**src/rtl/mips_cpu_avalon_arbiter.sv**
```systemverilog
//------------------------------------------------------------------------------
// Module      : mips_cpu_avalon_arbiter
// Description : Two-master (instruction fetch, data) to one-slave Avalon-MM
//               arbiter with a sticky stall-timeout flag. Define
//               ARB_ROUND_ROBIN_EN for round-robin tie-break; otherwise
//               data wins ties.
// Revision    : 1.0 - initial release
//------------------------------------------------------------------------------
`default_nettype none

module mips_cpu_avalon_arbiter #(
    parameter int TIMEOUT_CYCLES = 1024,
    parameter int CNT_W          = 16
) (
    input  logic        clk,
    input  logic        reset,
    input  logic [31:0] i_address,
    input  logic        i_read,
    output logic        i_waitrequest,
    output logic [31:0] i_readdata,
    input  logic [31:0] d_address,
    input  logic [3:0]  d_byteenable,
    input  logic        d_read,
    input  logic        d_write,
    input  logic [31:0] d_writedata,
    output logic        d_waitrequest,
    output logic [31:0] d_readdata,
    output logic [31:0] m_address,
    output logic [3:0]  m_byteenable,
    output logic        m_read,
    output logic        m_write,
    output logic [31:0] m_writedata,
    input  logic        m_waitrequest,
    input  logic [31:0] m_readdata,
    output logic [1:0]  grant,
    output logic        bus_timeout
);

    typedef enum logic [1:0] {
        S_IDLE  = 2'd0,
        S_GNT_I = 2'd1,
        S_GNT_D = 2'd2
    } state_t;

    localparam logic [CNT_W-1:0] c_timeout = CNT_W'(TIMEOUT_CYCLES);

    state_t           r_state;
    state_t           w_state_next;
    logic [CNT_W-1:0] r_stall_cnt;
    logic [CNT_W-1:0] w_stall_next;
    logic             r_timeout;
    logic             w_d_req;
    logic             w_pick_d;
    logic             w_active;
    logic             w_done;

    assign w_d_req = d_read | d_write;

`ifdef ARB_ROUND_ROBIN_EN
    // High when the data master owned the most recently completed transfer.
    logic r_last_data;

    always_ff @(posedge clk) begin
        if (reset) begin
            r_last_data <= 1'b0;
        end else if (w_done) begin
            r_last_data <= (r_state == S_GNT_D);
        end
    end

    assign w_pick_d = w_d_req & (~i_read | ~r_last_data);
`else
    assign w_pick_d = w_d_req;
`endif

    // The granted master still holding its request keeps the transfer alive.
    always_comb begin
        w_active = 1'b0;
        case (r_state)
            S_GNT_I: w_active = i_read;
            S_GNT_D: w_active = w_d_req;
            default: w_active = 1'b0;
        endcase
    end

    assign w_done = w_active & ~m_waitrequest;

    always_ff @(posedge clk) begin
        if (reset) begin
            r_state <= S_IDLE;
        end else begin
            r_state <= w_state_next;
        end
    end

    always_comb begin
        w_state_next  = r_state;
        i_waitrequest = 1'b1;
        i_readdata    = 32'h0;
        d_waitrequest = 1'b1;
        d_readdata    = 32'h0;
        m_address     = 32'h0;
        m_byteenable  = 4'h0;
        m_read        = 1'b0;
        m_write       = 1'b0;
        m_writedata   = 32'h0;
        case (r_state)
            S_IDLE: begin
                if (w_pick_d) begin
                    w_state_next = S_GNT_D;
                end else if (i_read) begin
                    w_state_next = S_GNT_I;
                end
            end
            S_GNT_I: begin
                m_address     = i_address;
                m_read        = i_read;
                m_byteenable  = 4'hF;
                i_waitrequest = m_waitrequest;
                i_readdata    = m_readdata;
                if (!w_active || !m_waitrequest) begin
                    w_state_next = S_IDLE;
                end
            end
            S_GNT_D: begin
                m_address     = d_address;
                m_byteenable  = d_byteenable;
                m_read        = d_read & ~d_write;
                m_write       = d_write;
                m_writedata   = d_writedata;
                d_waitrequest = m_waitrequest;
                d_readdata    = m_readdata;
                if (!w_active || !m_waitrequest) begin
                    w_state_next = S_IDLE;
                end
            end
            default: w_state_next = S_IDLE;
        endcase
    end

    always_comb begin
        w_stall_next = r_stall_cnt;
        if (r_state == S_IDLE) begin
            w_stall_next = '0;
        end else if (m_waitrequest && (r_stall_cnt != c_timeout)) begin
            w_stall_next = r_stall_cnt + 1'b1;
        end
    end

    always_ff @(posedge clk) begin
        if (reset) begin
            r_stall_cnt <= '0;
            r_timeout   <= 1'b0;
        end else begin
            r_stall_cnt <= w_stall_next;
            if (w_stall_next == c_timeout) begin
                r_timeout <= 1'b1;
            end
        end
    end

    assign grant       = {r_state == S_GNT_D, r_state == S_GNT_I};
    assign bus_timeout = r_timeout;

endmodule

`default_nettype wire
```
**config.mk**
```make
export PLATFORM = ihp-sg13g2
export DESIGN_NAME = mips_cpu_avalon_arbiter
export DESIGN_NICKNAME = d
export VERILOG_FILES = /design/src/rtl/mips_cpu_avalon_arbiter.sv
export SDC_FILE = /design/constraint.sdc
export NUM_CORES = 1
export LEC_CHECK = 0
export ABC_AREA = 1
export ABC_CLOCK_PERIOD_IN_PS = 4400
export BUFFER_PORTS_ARGS = -buffer_cell sg13g2_buf_2
export CAP_MARGIN = 10
export CORE_MARGIN = 22
export CORE_UTILIZATION = 27
export CTS_CLUSTER_SIZE = 6
export DETAILED_ROUTE_END_ITERATION = 8
export GPL_TIMING_DRIVEN = 0
export PLACE_DENSITY_LB_ADDON = 0.12
export SLEW_MARGIN = 20
export SYNTH_ARGS = -nofsm -noshare
export SYNTH_HDL_FRONTEND = slang
export SYNTH_SLANG_ARGS = --single-unit
```
**constraint.sdc**
```tcl
create_clock -name clk -period 4.4 [get_ports clk]
set_clock_uncertainty 0.15 [all_clocks]
set_input_delay 0.66 -clock clk [delete_from_list [all_inputs] [get_ports clk]]
set_output_delay 0.66 -clock clk [all_outputs]
set_load 0.005 [all_outputs]
```
Word level (Yosys, flattened, before mapping) --
Cells that the tools add are included.
Cells by class: equal/unequal tests 6, add/subtract/negate cells 1, reduce and logical (&&, ||, !) cells 7, muxes and demuxes 16, bitwise logic cells 3
Operator list (number):
- 32-bit 2-to-1 mux | 3
- 32-bit case mux with 2 select lines | 1
- 16-bit 2-to-1 mux | 2
- 16-bit by 1-bit adder with 16-bit output, second input constant | 1
- 16-bit by 11-bit equality test with 1-bit output, second input constant | 1
- 16-bit by 11-bit != test with 1-bit output, second input constant | 1
- 4-bit case mux with 2 select lines | 1
- 2-bit 2-to-1 mux | 3
- 1-bit case mux with 2 select lines | 2
- 2-bit case mux with 2 select lines | 1
- 1-bit 2-to-1 mux | 3
- 3-bit != test, second input constant | 1
- 2-bit by 1-bit equality test with 1-bit output, second input constant | 1
- 2-bit equality test, second input constant | 1
- 1-bit logical NOT | 2
- 2-bit logical NOT | 1
- 2-bit by 1-bit != test with 1-bit output, second input constant | 1
- 2-bit AND reduction | 1
- 2-bit OR reduction | 1
- 1-bit bitwise AND | 1
- 1-bit logical AND | 1
- 1-bit logical OR | 1
- 1-bit NOT | 1
- 1-bit OR | 1
Storage, ports and cells: output and inout port bits 139, register bits after elaboration 19

Longest topological paths before layout --
Gate-level depths: netlist of run 1.
depth in word-level cells 6, depth in mapped cells 23

Worst setup path before layout of run 1 --
Ideal clock, no wire load.
kind input-to-reg, start point input m_waitrequest, end point register r_timeout (netlist: bus_timeout), cell stages on the path 11, required time 4.127 ns, path slack 2.146 ns, library setup time 0.123 ns, arrival time 1.981 ns, path through nand4_1 > nor3_2 > nand4_1 > nor3_2 > nand4_1 > nor2_2 > inv_1 > nand2_2 > nor2b_2 > nand3_1 > a21oi_1
On the way: cells in the longest elaborated chain, start to end 4
Ends and longest elaborated chain:
- start: declaration | RTL line 33 | input logic m_waitrequest,
- 1-bit logical AND | RTL line 145 | end else if (m_waitrequest && (r_stall_cnt != c_timeout)) begin
- 16-bit 2-to-1 mux | RTL line 145
- 16-bit 2-to-1 mux | RTL line 143 | if (r_state == S_IDLE) begin
- 16-bit by 11-bit equality test with 1-bit output | RTL line 156 | if (w_stall_next == c_timeout) begin
- end signal: assignment | RTL line 153 | r_timeout <= 1'b0;
- end signal: assignment | RTL line 157 | r_timeout <= 1'b1;
- end: declaration | RTL line 51 | logic r_timeout;
Every way passes these cells. A chain may end at the register's enable or synchronous reset.

Final worst setup path of run 1 --
Ends and elaborated chain as after synthesis.

==> results of run 1 <==
-- worst paths after layout --
kind                    from           to  slack [ns]
min reg2reg      bus_timeout  bus_timeout        0.15
min              bus_timeout  bus_timeout        0.15
max reg2reg  r_stall_cnt[10]  bus_timeout        2.14
max            m_waitrequest  bus_timeout        1.98
-- worst max-delay path: cells and delay by family --
family                 cells  cell delay (ns)
AO/OA/AOI/OAI              1             0.07
AND/OR/NAND/NOR            9             1.47
buffers and inverters      2             0.14
-- flip-flops by register name (all words and copies together) (netlist names) --
| signal | count |
|---|---|
| r_state | 2 |
| r_stall_cnt | 16 |
| bus_timeout | 1 |
-- cell type report --
type	count	area, um^2
Buffer	19	145
Clock buffer	5	72.6
Clock inverter	1	5.44
Fill cell	911	7280
Inverter	86	472
Multi-Input combinational cell	280	2320
Sequential cell	19	931
Tie cell	19	138
Timing Repair Buffer	296	2650
-- placed cells by master (no fill, tap or decap) --
| master | instances |
|---|---|
| buf_2 | 275 |
| nor2_1 | 95 |
| inv_1 | 85 |
| nand2_1 | 56 |
| buf_1 | 39 |
| nor2b_1 | 37 |
| o21ai_1 | 36 |
| dfrbpq_1 | 19 |
| tiehi | 19 |
| nand3_1 | 13 |
| nand2b_1 | 12 |
| a21oi_1 | 10 |
| buf_4 | 6 |
| a21o_1 | 4 |
| nor2_2 | 3 |
| nand2_2 | 3 |
| nand4_1 | 3 |
| nor3_1 | 3 |
| inv_2 | 2 |
| nor3_2 | 2 |
| and2_1 | 2 |
| nor2b_2 | 1 |
-- cells by family after synthesis --
group                  synth area share (%)
AO/OA/AOI/OAI                          12.1
AND/OR/NAND/NOR                        47.7
other                                 0.188
buffers and inverters                  15.9
flip-flops                             24.1
-- through the flow --
step                      power, W  instance area [um^2]
after global routing      0.000574                  6730
after CTS                 0.000547                  6730
after detailed placement  0.000466                  6650
after global placement    0.000456                  6500
after floorplan           0.000322                  4000
final                     0.000544                  6730
-- per-layer routing --
metal / track usage (%) / vias to the layer above / share of wire, %
Metal5: 0 / - / 0
Metal1: - / 1840 / -
Metal4: 0.121 / 0 / 2.1
Metal3: 14.9 / 67 / 47
Metal2: 21.8 / 1491 / 50
-- report_power, final --
part,internal (W),switching (W),total (W)
Clock,0.0000424,0.0000373,0.0000800
Combinational,0.000109,0.000117,0.000226
Sequential,0.000236,0.00000120,0.000238
==> flow_metrics.tcl, run 1 <==
set metrics [dict create \
    status "finished, final reports clean" \
    yosysMostFrequentCell "nor2_1" \
    pin_count 277 \
    final-hold-violation-count 0 \
    cts.htree.levels 2 \
    port_buffers 275 \
    place.gp.congestion 0.702 \
    metal3WireLength_mm 9.16 \
    hold_path_depth 2 \
    crit_path_top_delay_cell "nand4_1" \
    synth_seq_cells 19 \
    synth.distinct_cells 21 \
    worstPathRequired_ns 4.32 \
    drt-initial-drc-count 145 \
    rows 31 \
    synth_area_leaders "dfrbpq_1, nor2_1, inv_1, nand2_1, nor2b_1" \
    postLayoutCoreUtil_pct 48.0 \
    powerDensity_nw_per_um2 80.8 \
    cp_cell_sequence "buf_2 -> nand4_1 -> nor3_2 -> nand4_1 -> nor3_2 -> nand4_1 -> nor2_2 -> inv_1 -> nand2_2 -> nor2b_2 -> nand3_1 -> a21oi_1" \
    finalSetupViolCount 0 \
    synthFlopType "dfrbpq_1" \
    yosysWarnings 1 \
    fin_cells 725 \
    max_freq_ghz 0.413 \
    start_kind "input port" \
    fin_nets 864 \
    cts_root_buffer "buf_4" \
    initial_utilization_pct 27.6 \
    drive_gt1_share_pct 40.3 \
    synth_largest_area_cell "dfrbpq_1" \
    cp.arrival_ns 2.34 \
    wl_metal4_um 403 \
    grt_usage_pct 9.02 \
    drv_slew 0 \
    rsz0062_at_grt "no" \
    vias 3398 \
    whs_ns 0.146 \
    diodes 0 \
    avgSynthCellArea_um2 9.56 \
    cts.reportedPaths.clkPinSlew_ns 0.04 \
    drcViolationCount 0 \
    ant_nets 0 \
    dp_cells 719 \
    area_growth_pct 73.8 \
    via_per_inst 4.69 \
    coreArea_um2 14000 \
    synth_top_cells_by_count "nor2_1, inv_1, nand2_1, nor2b_1, o21ai_1" \
    ys_seq_area_share_pct 24.1 \
    max_slew.worst_pin.slew_ns 0.360 \
    drt_first_pass_iters 4 \
    final.min_clock_period_ns 2.42 \
    critical_path_class "input port to flop" \
    die_y_um 164 \
    drv_fanout 0 \
    die_area_um2 26800 \
    cts_sinks 19 \
    postSynthCellCount 405 \
    cts-resized-gates 0 \
    relSlewSlack_pct 85.7 \
    grt_antenna_before_repair 0 \
    synth_top_area_share_pct 24.1 \
    maxCapViolations 0 \
    routed_wl_mm 19.3 \
    slowest_delay_ns 0.26 \
    cts_made_buffers 5 \
    hold_path_class "flop to flop" \
    post-place-ws_ns 1.77 \
    cts_tree "done" \
    ctsLongestPathBuffers 2 \
    cp-end-kind "flop" \
    setup_tns_ns 0 \
    taps 0 \
    worst-path-max-fanout 6 \
    ir_worst_vdd_v 0.000788 \
    worst_path_most_repeated_cell "nand4_1" \
    clock_latency_ns 0.19 \
    hold_buffers 0 \
    wl_metal2_mm 9.75 \
    synth_area_um2 3870 \
    grt_pass1_vias 3265 \
    wl_per_cell_um 26.6 \
    finalWorstSetupSlack_ns 1.98 \
    worstRegToRegCells 16 \
    postCtsSetupRepairBufs 0 \
    fin_crit_sh_pct 55.0 \
    grt_pass1_wl_mm 26.2 \
    grt_max_degree 9 \
    grt_overflow 0 \
    dpl.hpwl_mm 17.7 \
    power_leakage_nw 491 \
    die_w_um 164 \
]
(Power assumes the default switching activity.)
==> inputs of run 2 (changes only) <==
- ABC_CLOCK_PERIOD_IN_PS: 4400 -> 2000
- clock period: 4.4 -> 2 ns (I/O delays scaled with it)
==> run 2 against run 1 <==
Net effect:
- final area rose by 2.6%
- via count grew 2.7%
- clock power is 120% higher
- sequential power is 120% higher
- clock-buffer cell count is the same
- first-iteration DRC count is 8.3% higher
- cell count is 2.1% higher
- global-route usage up 0.052 points
- sequential share of layout area fell by 0.17 points
- die area is the same
- non-clock buffer count increased by 15
- highest routed layer unchanged
==> flow_metrics.tcl, run 2 (same netlist as run 1, synthesis figures left out) <==
set metrics [dict create \
    worstPathRequired_ns 1.92 \
    status "finished, final reports clean" \
    drt_first_pass_iters 4 \
    cts_root_buffer "buf_4" \
    total_power_w 0.00121 \
    setup_tns_ns 0 \
    dpl.hpwl_mm 17.7 \
    grt_max_degree 9 \
    taps 0 \
    postLayoutCoreUtil_pct 49.3 \
    cts_sinks 19 \
    fin_area_um2 6900 \
    via_per_inst 4.72 \
    power_leakage_nw 482 \
    internal-power_w 0.000864 \
    final.min_clock_period_ns 1.96 \
    hold_path_startpoint "reset" \
    clock_latency_ns 0.19 \
    area_growth_pct 78.4 \
    vias 3491 \
    r2r-start "r_stall_cnt[7]" \
    registers.top_by_ff_count "r_stall_cnt" \
    grt_usage_pct 9.07 \
    ctsLongestPathBuffers 2 \
    max_slew.worst_pin.slew_ns 0.190 \
    grt_overflow 0 \
    start_kind "flop" \
    cts_made_buffers 5 \
    max_freq_ghz 0.510 \
    cp_cell_sequence "nor2_1 -> nand2_1 -> nor2_2 -> nand2_2 -> nand4_1 -> buf_2 -> nor3_2 -> nand4_1 -> nor3_2 -> nand4_1 -> buf_1 -> buf_1 -> a21oi_1 -> nand2_2 -> nor2b_2 -> nand3_1 -> a21oi_1" \
    slowest_delay_ns 0.20 \
    hold_buffers 0 \
    dp_cells 719 \
    drt-initial-drc-count 157 \
    routed_wl_mm 19.6 \
    diodes 0 \
    switching_share_pct 28.6 \
    die_area_um2 26800 \
    wl_per_cell_um 26.5 \
    fin_nets 879 \
    ant_nets 0 \
    fin_cells 740 \
    rows 31 \
    critical_path_class "flop to flop" \
    crit_path_top_delay_cell "dfrbpq_1" \
    pin_count 277 \
    die_y_um 164 \
    drv_slew 0 \
    cp-end-kind "flop" \
    drv_fanout 0 \
    p_comb_share_pct 42.2 \
    initial_utilization_pct 27.6 \
    worst_path_most_repeated_cell "nand4_1" \
    grt_antenna_before_repair 0 \
    grt_pass1_wl_mm 26.4 \
    cp.arrival_ns 1.88 \
    hold_path_class "input port to flop" \
    p_switching_w 0.000346 \
    p_seq_share_pct 43.3 \
    drive_gt1_share_pct 42.4 \
    port_buffers 275 \
    coreArea_um2 14000 \
    grt_pass1_vias 3290 \
    cts.reportedPaths.clkPinSlew_ns 0.04 \
    cts_tree "done" \
    cts.htree.levels 2 \
    layout_common_cells "buf_2, nor2_1, inv_1, nand2_1, buf_1" \
    fin_crit_sh_pct 98.1 \
    die_w_um 164 \
    drcViolationCount 0 \
    powerDensity_nw_per_um2 175 \
    cp-startpoint "r_stall_cnt[7]" \
    relSlewSlack_pct 92.4 \
    largest_register_ffs 16 \
    ir_worst_vdd_v 0.00163 \
    mostFrequentLayoutCell "buf_2" \
    rsz0062_at_grt "yes" \
    maxCapViolations 0 \
    finalSetupViolCount 0 \
    power_frac_clock_pct 14.5 \
    final-hold-violation-count 0 \
    placedInstanceArea_um2 6650 \
    place.gp.congestion 0.702 \
    worst-path-max-fanout 4 \
]
## run 2: changes by cell type in the layout (fill, tap and decap cells not counted), sizes merged
cell and change:
buf +15
## run 2: cell type report
cell class / instances / area (um^2)
Buffer: 19 / 145
Clock buffer: 5 / 72.6
Tie cell: 19 / 138
Timing Repair Buffer: 311 / 2780
Sequential cell: 19 / 943
Fill cell: 905 / 7100
Inverter: 86 / 472
Clock inverter: 1 / 5.44
Multi-Input combinational cell: 280 / 2340
## run 2: layer usage
layer   wire length, um  track usage (%)  part of all wire [%]  up-vias
Metal2             9930             22.0                    51     1536
Metal1                -                -                     -     1867
Metal5                0                0                     0        -
Metal3             9200             15.0                    47       88
Metal4              449            0.121                   2.3        0
## run 2: through the flow
| step | hold WS (ns) | setup slack, ns |
|---|---|---|
| floorplan | 0.128 | 0.0614 |
| global placement | 0.141 | -0.234 |
| detailed placement | 0.143 | -0.272 |
| CTS | 0.132 | -0.0270 |
| global route | 0.125 | -0.110 |
| finish | 0.127 | 0.0387 |
## run 2: worst paths after layout
path / end / slack, ns / depth (start not counted)
setup / recovery: bus_timeout / 0.04 / 17
hold / removal: bus_timeout / 0.13 / 2
hold reg to reg: bus_timeout / 0.15 / 2
setup reg to reg: bus_timeout / 0.04 / 17
## run 2: timing repair
| action | 4_1_cts | 5_1_grt |
|---|---|---|
| resized for setup | 2 | 21 |
| gates cloned | 0 | 0 |
| setup buffers | 5 | 10 |
| endpoints found under the setup margin | 27 | 57 |
| hold endpoints to repair | 0 | 0 |
| pin swaps | 4 | 8 |
## run 2: power groups by stage
stage               clock, W  combinational, W  sequential, W
floorplan                  0          0.000181       0.000528
global placement           0          0.000476       0.000528
detailed placement         0          0.000497       0.000528
CTS                 0.000182          0.000500       0.000523
global route        0.000194          0.000559       0.000524
finish              0.000175          0.000511       0.000524
## run 2: critical path, delay by kind of cell (launching register included)
kind                   cells  cell delay [ns]
AO/OA/AOI/OAI              2             0.14
flip-flops                 1             0.20
AND/OR/NAND/NOR           12             1.09
buffers and inverters      3             0.29
==> inputs of run 3 (changes only) <==
- ABC_AREA: 1 -> not set
==> run 3 against run 2 <==
Net effect:
- sequential share of layout area is 0.91 points higher
- fmax is 6.9% higher
- clock-buffer cell count stayed put
- total power is 13% lower
- cell count is 16% lower
- area after synthesis is 9.1% lower
- critical path type is now flop to output pin
==> flow_metrics.tcl, run 3 <==
set metrics [dict create \
    status "finished, final reports clean" \
    synth_area_leaders "dfrbpq_1, and2_1, a22oi_1, inv_1, buf_1" \
    dp_cells 618 \
    mostFrequentLayoutCell "buf_2" \
    grt_max_degree 9 \
    wl_metal2_mm 9.46 \
    dpl.hpwl_mm 17.2 \
    clock_latency_ns 0.19 \
    finalWorstSetupSlack_ns 0.165 \
    power_leakage_nw 438 \
    fin_area_um2 6380 \
    postSynthCellCount 304 \
    cts_made_buffers 5 \
    fin_cells 624 \
    synth_area_um2 3520 \
    reg2reg_to "bus_timeout" \
    cts_tree "done" \
    synth_comb_area_leader "simple AND/OR/NAND/NOR gates" \
    post-place-ws_ns 0.224 \
    synth-xor-area-share_pct 6.61 \
    r2r-start "r_stall_cnt[0]" \
    synth_top_cells_by_count "and2_1, inv_1, a22oi_1, buf_1, nor2_1" \
    relSlewSlack_pct 88.1 \
    registers.top_by_ff_count "r_stall_cnt" \
    taps 0 \
    cp_cell_sequence "nor2b_1 -> buf_1 -> buf_1 -> buf_2 -> buf_1 -> buf_2 -> and2_1 -> buf_2" \
    worst-path-max-fanout 8 \
    synth_largest_area_cell "dfrbpq_1" \
    ctsLongestPathBuffers 2 \
    synthFlopType "dfrbpq_1" \
    pin_count 277 \
    whs_endpoint "r_state[0]" \
    fin_nets 763 \
    avgSynthCellArea_um2 11.6 \
    setup_tns_ns 0 \
    crit_path_top_delay_cell "dfrbpq_1" \
    final.fill_count 846 \
    critical_path_class "flop to output pin" \
    cp-end-kind "output pin" \
    synth_top_area_share_pct 26.5 \
    hold_path_depth 2 \
    maxCapViolations 0 \
    finalSetupViolCount 0 \
    via_per_inst 5.15 \
    drv_slew 0 \
    cts_root_buffer "buf_4" \
    postCtsSetupRepairBufs 0 \
    cp.arrival_ns 1.38 \
    yosysWarnings 1 \
    grt_overflow 0 \
    rows 30 \
    place.gp.congestion 0.640 \
    rrSetupSlack_ns 0.54 \
    final-hold-violation-count 0 \
    max_slew.worst_pin.slew_ns 0.297 \
    ys_seq_area_share_pct 26.5 \
    slowest_delay_ns 0.23 \
    placedInstanceArea_um2 6300 \
    worstRegToRegCells 6 \
    ir_worst_vdd_v 0.00121 \
    grt_pass1_wl_mm 25.1 \
    hold_path_class "input port to flop" \
    layout_common_cells "buf_2, and2_1, buf_1, inv_1, a22oi_1" \
    drt_first_pass_iters 4 \
    drive_gt1_share_pct 46.3 \
    whs_ns 0.117 \
    port_buffers 276 \
    rsz0062_at_grt "no" \
    coreArea_um2 12900 \
    drt-initial-drc-count 117 \
    vias 3211 \
    fin_crit_sh_pct 91.7 \
    grt_usage_pct 9.39 \
    wl_metal4_um 354 \
    ant_nets 0 \
    area_growth_pct 81.6 \
    cts.htree.levels 2 \
    cts.reportedPaths.clkPinSlew_ns 0.04 \
    switching_share_pct 23.5 \
    power_frac_clock_pct 16.7 \
    yosysMostFrequentCell "and2_1" \
    largest_register_ffs 16 \
    worstPathRequired_ns 1.55 \
    routed_wl_mm 18.9 \
    die_y_um 158 \
    die_area_um2 25000 \
    synth_seq_cells 19 \
    drv_fanout 0 \
    synthSimpleGateAreaFrac_pct 42.6 \
    powerDensity_nw_per_um2 165 \
    synthMuxAreaShare_pct 0 \
    p_seq_share_pct 49.3 \
    max_freq_ghz 0.545 \
    p_switching_w 0.000247 \
    grt_pass1_vias 3045 \
    final.min_clock_period_ns 1.83 \
    die_w_um 158 \
    drcViolationCount 0 \
    synth.distinct_cells 24 \
    metal3WireLength_mm 9.10 \
    start_kind "flop" \
    diodes 0 \
    internal-power_w 0.000805 \
    p_comb_share_pct 33.9 \
    grt_antenna_before_repair 0 \
    synth_compound_area_share_pct 13.4 \
    cts_sinks 19 \
    wl_per_cell_um 30.3 \
    hold_path_startpoint "reset" \
    initial_utilization_pct 27.3 \
]
-- run 3: worst max path at each step --
stage,endpoint,from,slack [ns],depth (start not counted)
detailed placement,d_readdata[29],r_state[1],0.22,8
global route,d_readdata[23],r_state[1],0.02,8
finish,d_readdata[29],r_state[1],0.17,8
floorplan,bus_timeout,m_waitrequest,0.63,5
CTS,d_readdata[29],r_state[1],0.01,8
global placement,bus_timeout,m_waitrequest,0.41,6
-- run 3: cells by family after synthesis --
kind of cell / Yosys count
AND/OR/NAND/NOR: 165
buffers and inverters: 60
AO/OA/AOI/OAI: 43
flip-flops: 19
XOR/XNOR: 16
other: 1
-- run 3: final cells by class --
type                       instances  area [um^2]  share of cell area (%)
buffer                            24          181                    2.84
clock buffer                       5         72.6                    1.14
clock inverter                     1         5.44                  0.0853
inverter                          36          196                    3.07
multi-input combinational        224         2200                    34.5
sequential                        19          931                    14.6
tie                               19          138                    2.16
timing repair buffer             296         2660                    41.7
-- run 3: worst max-delay path, delay by kind of cell (launching register included) --
| kind | cells | cell delay (ns) |
|---|---|---|
| buffers and inverters | 6 | 0.75 |
| flip-flops | 1 | 0.23 |
| AND/OR/NAND/NOR | 2 | 0.23 |
-- run 3: what timing repair did --
item	in CTS	in global routing
gates resized for setup	0	6
hold buffers	0	0
setup endpoints to repair	0	40
-- run 3: power groups by stage --
stage / registers [W] / clock network, W / logic, W
6_report: 0.000519 / 0.000176 / 0.000357
5_1_grt: 0.000519 / 0.000194 / 0.000387
4_1_cts: 0.000519 / 0.000183 / 0.000353
3_5_place_dp: 0.000525 / 0 / 0.000352
3_3_place_gp: 0.000525 / 0 / 0.000339
2_1_floorplan: 0.000525 / 0 / 0.000116
-- run 3: routing by layer --
metal   part of all wire, %  global-route usage (%)  vias to the layer above
Metal3                   48                    15.3                       75
Metal1                    -                       -                     1617
Metal5                    0                       0                        -
Metal2                   50                    23.0                     1519
Metal4                  1.9                   0.226                        0
-- run 3: per-stage QoR --
stage	util, %	power (W)
after floorplan	-	0.000640
after global placement	47.7	0.000865
after detailed placement	48.8	0.000877
after CTS	49.4	0.00105
after global routing	49.5	0.00110
final	49.5	0.00105
